**src/rtl/config_loader.sv**
```systemverilog
// -----------------------------------------------------------------------------
// config_loader
//
// Receives a serial configuration frame (LSB-first bytes, qualified by
// sin_valid) and turns each data byte into a one-cycle register write for the
// connection-block configuration registers.
//
// Frame: 0xA5 header, count N (1..NUM_BLOCKS), N data bytes, then a checksum
// byte equal to the XOR of the N data bytes.
//
// Ports
//   clk        sole clock, rising edge
//   reset      synchronous active-low reset
//   start      one-cycle pulse, begins (or restarts) a frame
//   sin        serial data bit
//   sin_valid  sin qualifier; a bit is consumed only when high
//   cfg_data   byte to load into the addressed register (held between writes)
//   cfg_addr   register index (held between writes)
//   cfg_we     one-cycle write strobe for cfg_data/cfg_addr
//   busy       high while a frame is in progress
//   done       one-cycle pulse on a frame with a good checksum
//   error      sticky frame error, cleared by start or reset
// -----------------------------------------------------------------------------
module config_loader #(
    parameter int NUM_BLOCKS = 16,
    parameter int ADDR_W     = 4
) (
    input  logic              clk,
    input  logic              reset,
    input  logic              start,
    input  logic              sin,
    input  logic              sin_valid,
    output logic [7:0]        cfg_data,
    output logic [ADDR_W-1:0] cfg_addr,
    output logic              cfg_we,
    output logic              busy,
    output logic              done,
    output logic              error
);

    localparam logic [7:0] HDR_BYTE = 8'hA5;
    localparam logic [7:0] MAX_N    = 8'(NUM_BLOCKS);

    typedef enum logic [2:0] {
        S_IDLE,
        S_HDR,
        S_CNT,
        S_DATA,
        S_CHK
    } state_t;

    state_t            state_q,    state_d;
    logic [2:0]        bit_cnt_q,  bit_cnt_d;
    logic [6:0]        shreg_q,    shreg_d;     // first seven bits of the byte
    logic [7:0]        idx_q,      idx_d;       // data byte index k
    logic [7:0]        count_q,    count_d;     // latched N
    logic [7:0]        xor_q,      xor_d;       // running XOR of data bytes
    logic [7:0]        cfg_data_q, cfg_data_d;
    logic [ADDR_W-1:0] cfg_addr_q, cfg_addr_d;
    logic              cfg_we_q,   cfg_we_d;
    logic              busy_q,     busy_d;
    logic              done_q,     done_d;
    logic              error_q,    error_d;

    // LSB-first: the eighth valid bit is the MSB of the completed byte.
    logic [7:0] new_byte;
    logic       byte_done;

    assign new_byte  = {sin, shreg_q};
    assign byte_done = sin_valid && (bit_cnt_q == 3'd7);

    // NOTE: every signal written here gets a default first, so no path leaves
    // it unassigned and no latch is inferred.
    always_comb begin
        state_d    = state_q;
        bit_cnt_d  = bit_cnt_q;
        shreg_d    = shreg_q;
        idx_d      = idx_q;
        count_d    = count_q;
        xor_d      = xor_q;
        cfg_data_d = cfg_data_q;
        cfg_addr_d = cfg_addr_q;
        cfg_we_d   = 1'b0;
        done_d     = 1'b0;
        error_d    = error_q;

        if (start) begin
            // Start wins over any bit arriving in the same cycle and aborts
            // a frame in progress.
            state_d   = S_HDR;
            bit_cnt_d = 3'd0;
            shreg_d   = 7'd0;
            idx_d     = 8'd0;
            count_d   = 8'd0;
            xor_d     = 8'd0;
            error_d   = 1'b0;
        end else if (state_q != S_IDLE && sin_valid) begin
            bit_cnt_d = bit_cnt_q + 3'd1;
            shreg_d   = {sin, shreg_q[6:1]};

            if (byte_done) begin
                unique case (state_q)
                    S_HDR: begin
                        if (new_byte == HDR_BYTE) begin
                            state_d = S_CNT;
                        end else begin
                            state_d = S_IDLE;
                            error_d = 1'b1;
                        end
                    end
                    S_CNT: begin
                        if (new_byte != 8'd0 && new_byte <= MAX_N) begin
                            count_d = new_byte;
                            state_d = S_DATA;
                        end else begin
                            state_d = S_IDLE;
                            error_d = 1'b1;
                        end
                    end
                    S_DATA: begin
                        cfg_we_d   = 1'b1;
                        cfg_data_d = new_byte;
                        cfg_addr_d = idx_q[ADDR_W-1:0];
                        xor_d      = xor_q ^ new_byte;
                        idx_d      = idx_q + 8'd1;
                        if (idx_q == count_q - 8'd1) begin
                            state_d = S_CHK;
                        end
                    end
                    S_CHK: begin
                        state_d = S_IDLE;
                        if (new_byte == xor_q) begin
                            done_d = 1'b1;
                        end else begin
                            error_d = 1'b1;
                        end
                    end
                    default: state_d = S_IDLE;
                endcase
            end
        end

        // busy drops in the same cycle done/error is raised.
        busy_d = (state_d != S_IDLE);
    end

    // NOTE: sequential state uses non-blocking assignments so every flop
    // samples the pre-edge value of the others.
    always_ff @(posedge clk) begin
        if (!reset) begin
            state_q    <= S_IDLE;
            bit_cnt_q  <= 3'd0;
            shreg_q    <= 7'd0;
            idx_q      <= 8'd0;
            count_q    <= 8'd0;
            xor_q      <= 8'd0;
            cfg_data_q <= 8'd0;
            cfg_addr_q <= '0;
            cfg_we_q   <= 1'b0;
            busy_q     <= 1'b0;
            done_q     <= 1'b0;
            error_q    <= 1'b0;
        end else begin
            state_q    <= state_d;
            bit_cnt_q  <= bit_cnt_d;
            shreg_q    <= shreg_d;
            idx_q      <= idx_d;
            count_q    <= count_d;
            xor_q      <= xor_d;
            cfg_data_q <= cfg_data_d;
            cfg_addr_q <= cfg_addr_d;
            cfg_we_q   <= cfg_we_d;
            busy_q     <= busy_d;
            done_q     <= done_d;
            error_q    <= error_d;
        end
    end

    assign cfg_data = cfg_data_q;
    assign cfg_addr = cfg_addr_q;
    assign cfg_we   = cfg_we_q;
    assign busy     = busy_q;
    assign done     = done_q;
    assign error    = error_q;

endmodule
```
**config.mk**
```make
export PLATFORM = ihp-sg13g2
export DESIGN_NAME = config_loader
export DESIGN_NICKNAME = d
export VERILOG_FILES = /design/src/rtl/config_loader.sv
export SDC_FILE = /design/constraint.sdc
export NUM_CORES = 1
export LEC_CHECK = 0
export CAP_MARGIN = 30
export CELL_PAD_IN_SITES_DETAIL_PLACEMENT = 1
export CELL_PAD_IN_SITES_GLOBAL_PLACEMENT = 1
export CORE_ASPECT_RATIO = 0.5
export CORE_MARGIN = 24
export CORE_UTILIZATION = 40
export CTS_CLUSTER_DIAMETER = 120
export CTS_CLUSTER_SIZE = 5
export DETAILED_ROUTE_END_ITERATION = 12
export DONT_BUFFER_PORTS = 1
export GPL_TIMING_DRIVEN = 0
export MAX_ROUTING_LAYER = Metal4
export PLACE_DENSITY_LB_ADDON = 0.15
export SYNTH_ARGS = -nofsm -noshare
export SYNTH_HDL_FRONTEND = slang
export SYNTH_SLANG_ARGS = --single-unit
```
**constraint.sdc**
```tcl
create_clock -name clk -period 1.2 [get_ports clk]
set_input_delay 0.24 -clock clk [delete_from_list [all_inputs] [get_ports clk]]
set_output_delay 0.24 -clock clk [all_outputs]
set_load 0.02 [all_outputs]
```
==> results of run 1 <==
==> cell families (layout without fill, tap and decap cells) <==
group	count (synthesis)	in the layout	synth area share
flops	53	53	0.514
compound gates	51	51	0.0995
mux	7	7	0.0251
other cells	1	53	0.00144
xor+xnor	34	34	0.0977
simple gates	130	130	0.228
buf+inv	21	87	0.0338
==> worst paths after layout <==
check,to,startpoint,depth (start not counted)
setup / recovery,state_q[1],bit_cnt_q[2],7
hold / removal,shreg_q[6],sin,2
setup reg to reg,state_q[1],bit_cnt_q[2],7
hold reg to reg,count_q[7],count_q[7],1
==> per-stage QoR <==
| step | setup WS (ps) | setup TNS (ps) | cell area, um2 | utilization | power (uW) |
|---|---|---|---|---|---|
| 2_1_floorplan | 75.3 | 0 | 5430 | - | 2480 |
| 3_3_place_gp | -100 | -2360 | 5430 | 0.452 | 2490 |
| 3_5_place_dp | -329 | -8760 | 5520 | 0.459 | 2500 |
| 4_1_cts | 0.809 | 0 | 6020 | 0.502 | 3500 |
| 5_1_grt | -60.8 | -348 | 6280 | 0.523 | 3580 |
| 6_report | 15.3 | 0 | 6280 | 0.523 | 3480 |
==> placed cells by master, fill, tap and decap left out, drive strengths merged <==
master / synthesis / routed
and4: 5 / 5
and3: 5 / 5
nand3: 3 / 3
xor2: 23 / 23
dfrbpq: 53 / 53
tiehi: 1 / 53
nand3b: 4 / 4
a21o: 3 / 3
nand2b: 2 / 2
or2: 1 / 1
nand2: 43 / 43
buf: 14 / 77
a221oi: 5 / 5
mux2: 7 / 7
nor2b: 9 / 9
or4: 1 / 1
or3: 1 / 1
nor2: 33 / 33
xnor2: 11 / 11
and2: 7 / 7
a22oi: 1 / 1
inv: 7 / 10
a21oi: 25 / 25
nor4: 7 / 7
o21ai: 17 / 17
nand4: 3 / 3
nor3: 6 / 6
==> area by class of cell <==
class	instances	share of cell area
buffer	12	0.0205
clock buffer	9	0.0338
clock inverter	3	0.00260
tie	53	0.0613
sequential	53	0.418
inverter	7	0.00607
timing repair buffer	56	0.0818
multi-input combinational	222	0.376
==> flip-flops by register name (all words and copies together) (netlist names) <==
| signal | cells |
|---|---|
| bit_cnt_q | 3 |
| busy | 1 |
| cfg_addr | 4 |
| cfg_data | 8 |
| cfg_we | 1 |
| count_q | 8 |
| done | 1 |
| error | 1 |
| idx_q | 8 |
| shreg_q | 7 |
| state_q | 3 |
| xor_q | 8 |
==> what timing repair did <==
action / CTS / global route
hold endpoints to repair: 0 / 0
resized for setup: 30 / 22
pin swaps: 7 / 20
setup buffers: 16 / 28
hold buffers: 0 / 0
setup endpoints to repair: 40 / 39
==> worst max-delay path: stages, from the launching register on <==
cell,delay [ps]
dfrbpq_1,200
and4_1,180
buf_8,90
and4_1,160
nand2_2,80
buf_8,100
nor2b_1,70
a221oi_1,150
==> layer usage <==
| layer | global-route usage | routed length (um) |
|---|---|---|
| Metal4 | 0 | 224 |
| Metal3 | 0.0916 | 4720 |
| Metal2 | 0.141 | 6090 |
| Metal5 | - | 0 |
==> report_power, final <==
part           switching (uW)  total, uW  internal [uW]
Clock                     433        993            559
Sequential               6.28       2410           2400
Combinational            62.8       83.1           20.2
==> flow_metrics.py, run 1 <==
metrics = {
    "clock_tree": {
        "cts_sinks": 53,
        "cts_buffers": 9,
        "clk_latency_ps": 180,
        "cts_htree_levels": 3,
        "cts_tree": "done",
        "cts_buffer_depth": 2,
        "clk_pin_slew_worst_paths_ps": 30,
        "root_buffer": "buf_8",
    },
    "global_routing": {
        "grt_pass1_wl_um": 16500,
        "antenna_found_initial": 0,
        "grt_usage": 0.0790,
        "grt_pass1_vias": 2331,
        "globalRouteOverflowTotal": 0,
        "grt_start_max_net_pins": 9,
    },
    "detailed_routing": {
        "wirelength_um": 11000,
        "final_antenna_net_count": 0,
        "drtIter0Drc": 177,
        "firstDrtPassIters": 4,
        "route.detailed.drc": 0,
        "drt-wirelength-per-cell_um": 26.6,
        "num_vias": 2352,
        "viasPerCell": 5.67,
    },
    "die": {
        "initial_core_util": 0.421,
        "row_count": 20,
        "die_y_um": 127,
        "core_area_um2": 12000,
        "tap_cells": 0,
        "fp.dieArea_um2": 26400,
        "io-pin-count": 21,
        "die_w_um": 207,
    },
    "sta": {
        "relSlewSlack": 0.911,
        "drv_fanout": 0,
        "min_period_ps": 1180,
        "hold_violations": 0,
        "tightest_slew_ps": 223,
        "fin_crit_sh": 0.987,
        "clock.fmax_mhz": 844,
        "skew_ps": 2.28,
        "setup_viol_count_final": 0,
        "whs_ps": 165,
        "rsz0062_at_grt": "yes",
        "slew_viol_final": 0,
    },
    "finish": {
        "area_growth_pct": 24.3,
        "multi_input_area_um2": 2360,
        "drive_gt1_frac": 0.149,
        "num_antenna_cells": 0,
        "stdcell_count": 415,
        "regArea_um2": 2620,
        "fillCellCount": 817,
        "layout.nets": 419,
    },
    "place": {
        "routabilityCongestion": 0.536,
        "io_buffers": 0,
        "dp_hpwl_um": 7950,
        "dp.cells": 361,
    },
    "synth": {
        "ys_top_cells_by_count": "dfrbpq_1 (53), nand2_1 (42), nor2_1 (32), a21oi_1 (25), xor2_1 (23)",
        "ys_seq_area_frac": 0.514,
        "synth_area_per_cell_um2": 17.0,
        "synth_ff_type": "dfrbpq_1",
        "synth_cell_types": 34,
        "synth_area_leaders": "dfrbpq_1 (51%), xor2_1 (6.6%), nand2_1 (6.0%)",
        "synthCells": 297,
        "synthDominantCellAreaShare": 0.514,
        "ys_ff_latch": 53,
        "yosys_warnings": 1,
        "synth_area_um2": 5050,
        "synth_most_common_cell": "dfrbpq_1",
        "yosysTopAreaCell": "dfrbpq_1",
    },
    "critical_path": {
        "crit_path_end_kind": "flop",
        "criticalPathCategory": "flop to flop",
        "arrival_ps": 1220,
        "rrSetupSlack_ps": 20,
        "cp.required_ps": 1240,
        "crit_path_max_fanout": 8,
        "start_kind": "flop",
    },
    "power": {
        "p_leak_uw": 0.350,
        "p_per_area_nw_per_um2": 554,
        "peakVddDrop_v": 0.00690,
    },
    "flow_run": {
        "maxCapViolCount": 0,
    },
    "run_status": {
        "outcome": "finished, final reports clean",
    },
    "worst_hold_path": {
        "hold_class": "input port to flop",
    },
}
(Power assumes the default switching activity.)
==> run 2, diff against run 1 <==
==> constraint.sdc (replaced) <==
create_clock -name clk -period 1.45 [get_ports clk]
set_input_delay 0.29 -clock clk [delete_from_list [all_inputs] [get_ports clk]]
set_output_delay 0.29 -clock clk [all_outputs]
set_load 0.02 [all_outputs]
==> run 2 against run 1 <==
Compared with the run above:
- wire length fell by 6.5%
- power fell by 17%
- die area did not move
- sequential power is 17% lower
- clock-buffer cell count unchanged
- fmax decreased by 15%
- final area fell by 8.1%
- via count down 6.3%
- clock power down 17%
- register-to-register slack better by 40 ps
==> flow_metrics.py, run 2 (synthesized netlist as in run 1, its figures left out) <==
metrics = {
    "clock_tree": {
        "cts_buffer_depth": 2,
        "cts_buffers": 9,
        "clk_latency_ps": 180,
        "cts_tree": "done",
        "cts_htree_levels": 3,
        "clk_pin_slew_worst_paths_ps": 30,
        "postCtsHoldBufs": 0,
        "root_buffer": "buf_8",
        "cts_sinks": 53,
    },
    "critical_path": {
        "arrival_ps": 1440,
        "cp.required_ps": 1490,
        "max_stage_delay_ps": 280,
        "critical_path.slowest_cell": "o21ai_1",
        "crit_path_max_fanout": 8,
        "worstPathCellList": "nor4_1 > a21oi_1 > o21ai_1 > a221oi_1 > a221oi_1",
        "criticalPathCategory": "flop to flop",
        "crit_path_end_kind": "flop",
        "start_kind": "flop",
        "cp_common_cell": "a221oi_1",
    },
    "sta": {
        "rsz0062_at_grt": "yes",
        "slew_viol_final": 0,
        "skew_ps": 3.22,
        "drv_fanout": 0,
        "finalSetupTns_ps": 0,
        "final.setup.worst_slack_ps": 52.7,
        "setup_viol_count_final": 0,
        "tightest_slew_ps": 284,
        "clock.fmax_mhz": 716,
        "relSlewSlack": 0.887,
        "hold_violations": 0,
        "fin_crit_sh": 0.964,
        "whs_ps": 215,
        "min_period_ps": 1400,
    },
    "die": {
        "fp.dieArea_um2": 26400,
        "initial_core_util": 0.421,
        "die_y_um": 127,
        "tap_cells": 0,
        "row_count": 20,
        "io-pin-count": 21,
        "die_w_um": 207,
        "core_area_um2": 12000,
    },
    "power": {
        "p_switching_uw": 420,
        "power_frac_comb": 0.022,
        "p_seq_frac": 0.690,
        "p_leak_uw": 0.377,
        "peakVddDrop_v": 0.00528,
        "internal-power_uw": 2460,
        "p_per_area_nw_per_um2": 499,
        "p_clk_frac": 0.287,
        "p_sw_frac": 0.146,
    },
    "finish": {
        "final_util": 0.481,
        "drive_gt1_frac": 0.0613,
        "regArea_um2": 2600,
        "stdcell_count": 375,
        "area_growth_pct": 14.3,
        "fillCellCount": 828,
        "num_antenna_cells": 0,
        "layout.nets": 379,
        "multi_input_area_um2": 2280,
        "final_cell_mix": "dfrbpq_1 (53), tiehi (53), nand2_1 (42)",
    },
    "detailed_routing": {
        "wirelength_um": 10300,
        "num_vias": 2203,
        "drtIter0Drc": 133,
        "route.detailed.drc": 0,
        "viasPerCell": 5.87,
        "final_antenna_net_count": 0,
        "drt-wirelength-per-cell_um": 27.5,
        "firstDrtPassIters": 4,
    },
    "place": {
        "routabilityCongestion": 0.536,
        "preCtsSetupSlack_ps": -129,
        "dp_hpwl_um": 7950,
        "io_buffers": 0,
        "dp.cells": 361,
    },
    "global_routing": {
        "grt_pass1_wl_um": 15800,
        "grt_pass1_vias": 2261,
        "globalRouteOverflowTotal": 0,
        "antenna_found_initial": 0,
        "grt_start_max_net_pins": 9,
        "grt_usage": 0.0763,
    },
    "worst_hold_path": {
        "hold_class": "input port to flop",
    },
    "flow_run": {
        "maxCapViolCount": 0,
    },
    "run_status": {
        "outcome": "finished, final reports clean",
    },
}
[run 2: changes by cell type in the layout (fill, tap and decap cells not counted), moves of 4 or more]
| cell | delta |
|---|---|
| buf_1 | -29 |
| dfrbpq_1 | +14 |
| dfrbpq_2 | -14 |
| buf_4 | -5 |
| buf_8 | -4 |
| nor4_1 | +4 |
| nor4_2 | -4 |
[run 2: cell type report]
type | instances | share of cell area
timing repair buffer | 14 | 0.0189
multi-input combinational | 222 | 0.395
sequential | 53 | 0.450
inverter | 7 | 0.00660
tie | 53 | 0.0666
clock buffer | 9 | 0.0368
clock inverter | 3 | 0.00283
buffer | 14 | 0.0239
[run 2: per-layer routing]
| metal | share of wire | wire length (um) | global-route usage | vias up |
|---|---|---|---|---|
| Metal5 | 0 | 0 | - | - |
| Metal3 | 0.45 | 4620 | 0.0896 | 37 |
| Metal4 | 0.019 | 200 | 0 | 0 |
| Metal2 | 0.53 | 5500 | 0.135 | 1013 |
| Metal1 | - | - | - | 1153 |
[run 2: critical path: cells and delay by family (launching register included)]
family | cells | cell delay [ps]
AOI/OAI and AO/OA | 4 | 750
DFF | 1 | 250
and+or+nand+nor | 1 | 260
[run 2: path summary, 6_finish.rpt]
| path | startpoint | end | slack (ps) | cells past startpoint |
|---|---|---|---|---|
| worst min register to register | count_q[7] | count_q[7] | 290 | 1 |
| worst max register to register | count_q[1] | state_q[1] | 50 | 5 |
| worst min-delay path | sin | shreg_q[6] | 210 | 2 |
| worst max-delay path | count_q[1] | state_q[1] | 50 | 5 |
[run 2: what timing repair did]
action / CTS / global route
gates cloned: 0 / 0
endpoints found under the hold margin: 0 / 0
pin swaps: 1 / 0
endpoints found under the setup margin: 8 / 28
setup buffers: 2 / 0
gates resized for setup: 0 / 5
[run 2: metrics by stage]
step                instance area [um2]  power [uW]
floorplan                          5430        2050
global placement                   5430        2060
detailed placement                 5520        2070
CTS                                5760        2900
global route                       5770        2950
finish                             5770        2880
[run 2: power groups by stage]
stage	logic, uW	clock network (uW)	registers (uW)
6_report	64.8	827	1990
4_1_cts	61.8	847	1990
5_1_grt	73.9	891	1990
2_1_floorplan	42.5	0	2010
3_3_place_gp	55.5	0	2010
3_5_place_dp	61.4	0	2010
==> run 3, diff against run 2 <==
==> constraint.sdc (replaced) <==
create_clock -name clk -period 1.27 [get_ports clk]
set_input_delay 0.254 -clock clk [delete_from_list [all_inputs] [get_ports clk]]
set_output_delay 0.254 -clock clk [all_outputs]
set_load 0.02 [all_outputs]
==> run 3 against run 2 <==
Compared with the run above:
- wire length up 2.4%
- clock skew about the same
- cell count up 4.5%
- sequential share of layout area down 1.8 points
- non-clock buffer count up 17
- fmax up 16%
- utilization up 2.4 points
- clock-buffer cell count unchanged
- sequential cell count unchanged
- critical endpoint is now cfg_addr[3]
- final area up 4.9%
- global-route usage up 0.13 points
- clock power up 15%
==> flow_metrics.py, run 3 (synthesized netlist as in run 1, its figures left out) <==
metrics = {
    "run_status": {
        "outcome": "finished, final reports clean",
    },
    "critical_path": {
        "cp.required_ps": 1330,
        "criticalPathCategory": "flop to flop",
        "max_stage_delay_ps": 210,
        "worstPathCellList": "nand4_1 > buf_4 > or2_1 > buf_4 > buf_2 > buf_2 > o21ai_1 > a21oi_1",
        "critical_path.slowest_cell": "dfrbpq_2",
        "crit_path_max_fanout": 8,
        "arrival_ps": 1270,
        "crit_path_end_kind": "flop",
        "start_kind": "flop",
    },
    "place": {
        "io_buffers": 0,
        "dp_hpwl_um": 7950,
        "routabilityCongestion": 0.536,
        "dpl_cell_area_um2": 5520,
        "dp.cells": 361,
    },
    "clock_tree": {
        "cts_tree": "done",
        "root_buffer": "buf_8",
        "clk_pin_slew_worst_paths_ps": 30,
        "clk_latency_ps": 180,
        "cts_buffer_depth": 2,
        "cts_htree_levels": 3,
        "cts_sinks": 53,
        "cts_buffers": 9,
    },
    "sta": {
        "min_period_ps": 1200,
        "whs_ps": 176,
        "slew_viol_final": 0,
        "relSlewSlack": 0.920,
        "finalSetupTns_ps": 0,
        "drv_fanout": 0,
        "clock.fmax_mhz": 830,
        "hold_violations": 0,
        "tightest_slew_ps": 201,
        "setup_viol_count_final": 0,
        "fin_crit_sh": 0.948,
        "skew_ps": 3.19,
    },
    "worst_hold_path": {
        "hold_class": "input port to flop",
    },
    "die": {
        "row_count": 20,
        "initial_core_util": 0.421,
        "core_area_um2": 12000,
        "die_y_um": 127,
        "tap_cells": 0,
        "die_w_um": 207,
        "fp.dieArea_um2": 26400,
        "io-pin-count": 21,
    },
    "global_routing": {
        "grt_usage": 0.0776,
        "grt_start_max_net_pins": 9,
        "grt_pass1_wl_um": 16200,
        "globalRouteOverflowTotal": 0,
        "antenna_found_initial": 0,
        "grt_pass1_vias": 2316,
    },
    "power": {
        "p_leak_uw": 0.363,
        "p_per_area_nw_per_um2": 544,
        "peakVddDrop_v": 0.00495,
    },
    "finish": {
        "num_antenna_cells": 0,
        "final_common_cell": "tiehi",
        "fin_area_um2": 6050,
        "drive_gt1_frac": 0.128,
        "layout.nets": 396,
        "area_growth_pct": 19.9,
        "stdcell_count": 392,
        "final_cell_mix": "tiehi (53), nand2_1 (42), dfrbpq_1 (42)",
    },
    "detailed_routing": {
        "route.detailed.drc": 0,
        "drt-wirelength-per-cell_um": 26.9,
        "num_vias": 2275,
        "wirelength_um": 10600,
        "drtIter0Drc": 186,
        "final_antenna_net_count": 0,
        "firstDrtPassIters": 4,
        "viasPerCell": 5.80,
    },
    "flow_run": {
        "maxCapViolCount": 0,
    },
}
==> run 3: cell types whose count changed in the layout (fill, tap and decap cells not counted), moves of 4 or more <==
cell	change
nor4_2	+4
dfrbpq_1	-11
dfrbpq_2	+11
buf_8	+4
buf_1	+9
nor4_1	-4
==> run 3: final cells by class <==
| type | instances | area (um2) |
|---|---|---|
| buffer | 13 | 131 |
| clock buffer | 9 | 212 |
| clock inverter | 3 | 16.3 |
| fill | 817 | 5960 |
| inverter | 7 | 38.1 |
| multi-input combinational | 222 | 2330 |
| sequential | 53 | 2620 |
| tie | 53 | 385 |
| timing repair buffer | 32 | 323 |
==> run 3: report_power, final <==
| group | switching (uW) | internal, uW | total (uW) |
|---|---|---|---|
| Sequential | 6.17 | 2270 | 2270 |
| Combinational | 57.9 | 17.5 | 75.4 |
| Clock | 418 | 528 | 947 |
| Total | 482 | 2810 | 3290 |
==> run 3: layer usage <==
metal	routed length, um	track usage
Metal4	249	0
Metal3	4680	0.0911
Metal5	0	-
Metal2	5630	0.137
==> run 3: final timing paths <==
path	startpoint	end	slack (ps)	cells past startpoint
max reg2reg	bit_cnt_q[0]	cfg_addr[3]	70	8
min reg2reg	count_q[7]	count_q[7]	290	1
min	sin	shreg_q[6]	180	2
max	bit_cnt_q[0]	cfg_addr[3]	70	8
==> run 3: worst max-delay path, delay by kind of cell (launching register included) <==
kind | cells | cell delay [ps]
buffers and inverters | 4 | 440
AND/OR/NAND/NOR | 2 | 240
AO/OA/AOI/OAI | 2 | 200
flip-flops | 1 | 210
==> run 3: stage by stage <==
step / worst slack [ps] / utilization / total power (uW)
global route: -20.3 / 0.504 / 3380
floorplan: 131 / - / 2340
global placement: -44.1 / 0.452 / 2360
finish: 65.4 / 0.504 / 3290
CTS: 1.31 / 0.493 / 3310
detailed placement: -273 / 0.459 / 2360
==> run 3: what timing repair did <==
| item | 4_1_cts | 5_1_grt |
|---|---|---|
| setup buffers | 10 | 10 |
| gates resized for setup | 19 | 20 |
| pin swaps | 4 | 9 |
| hold buffers | 0 | 0 |
| endpoints found under the setup margin | 37 | 35 |
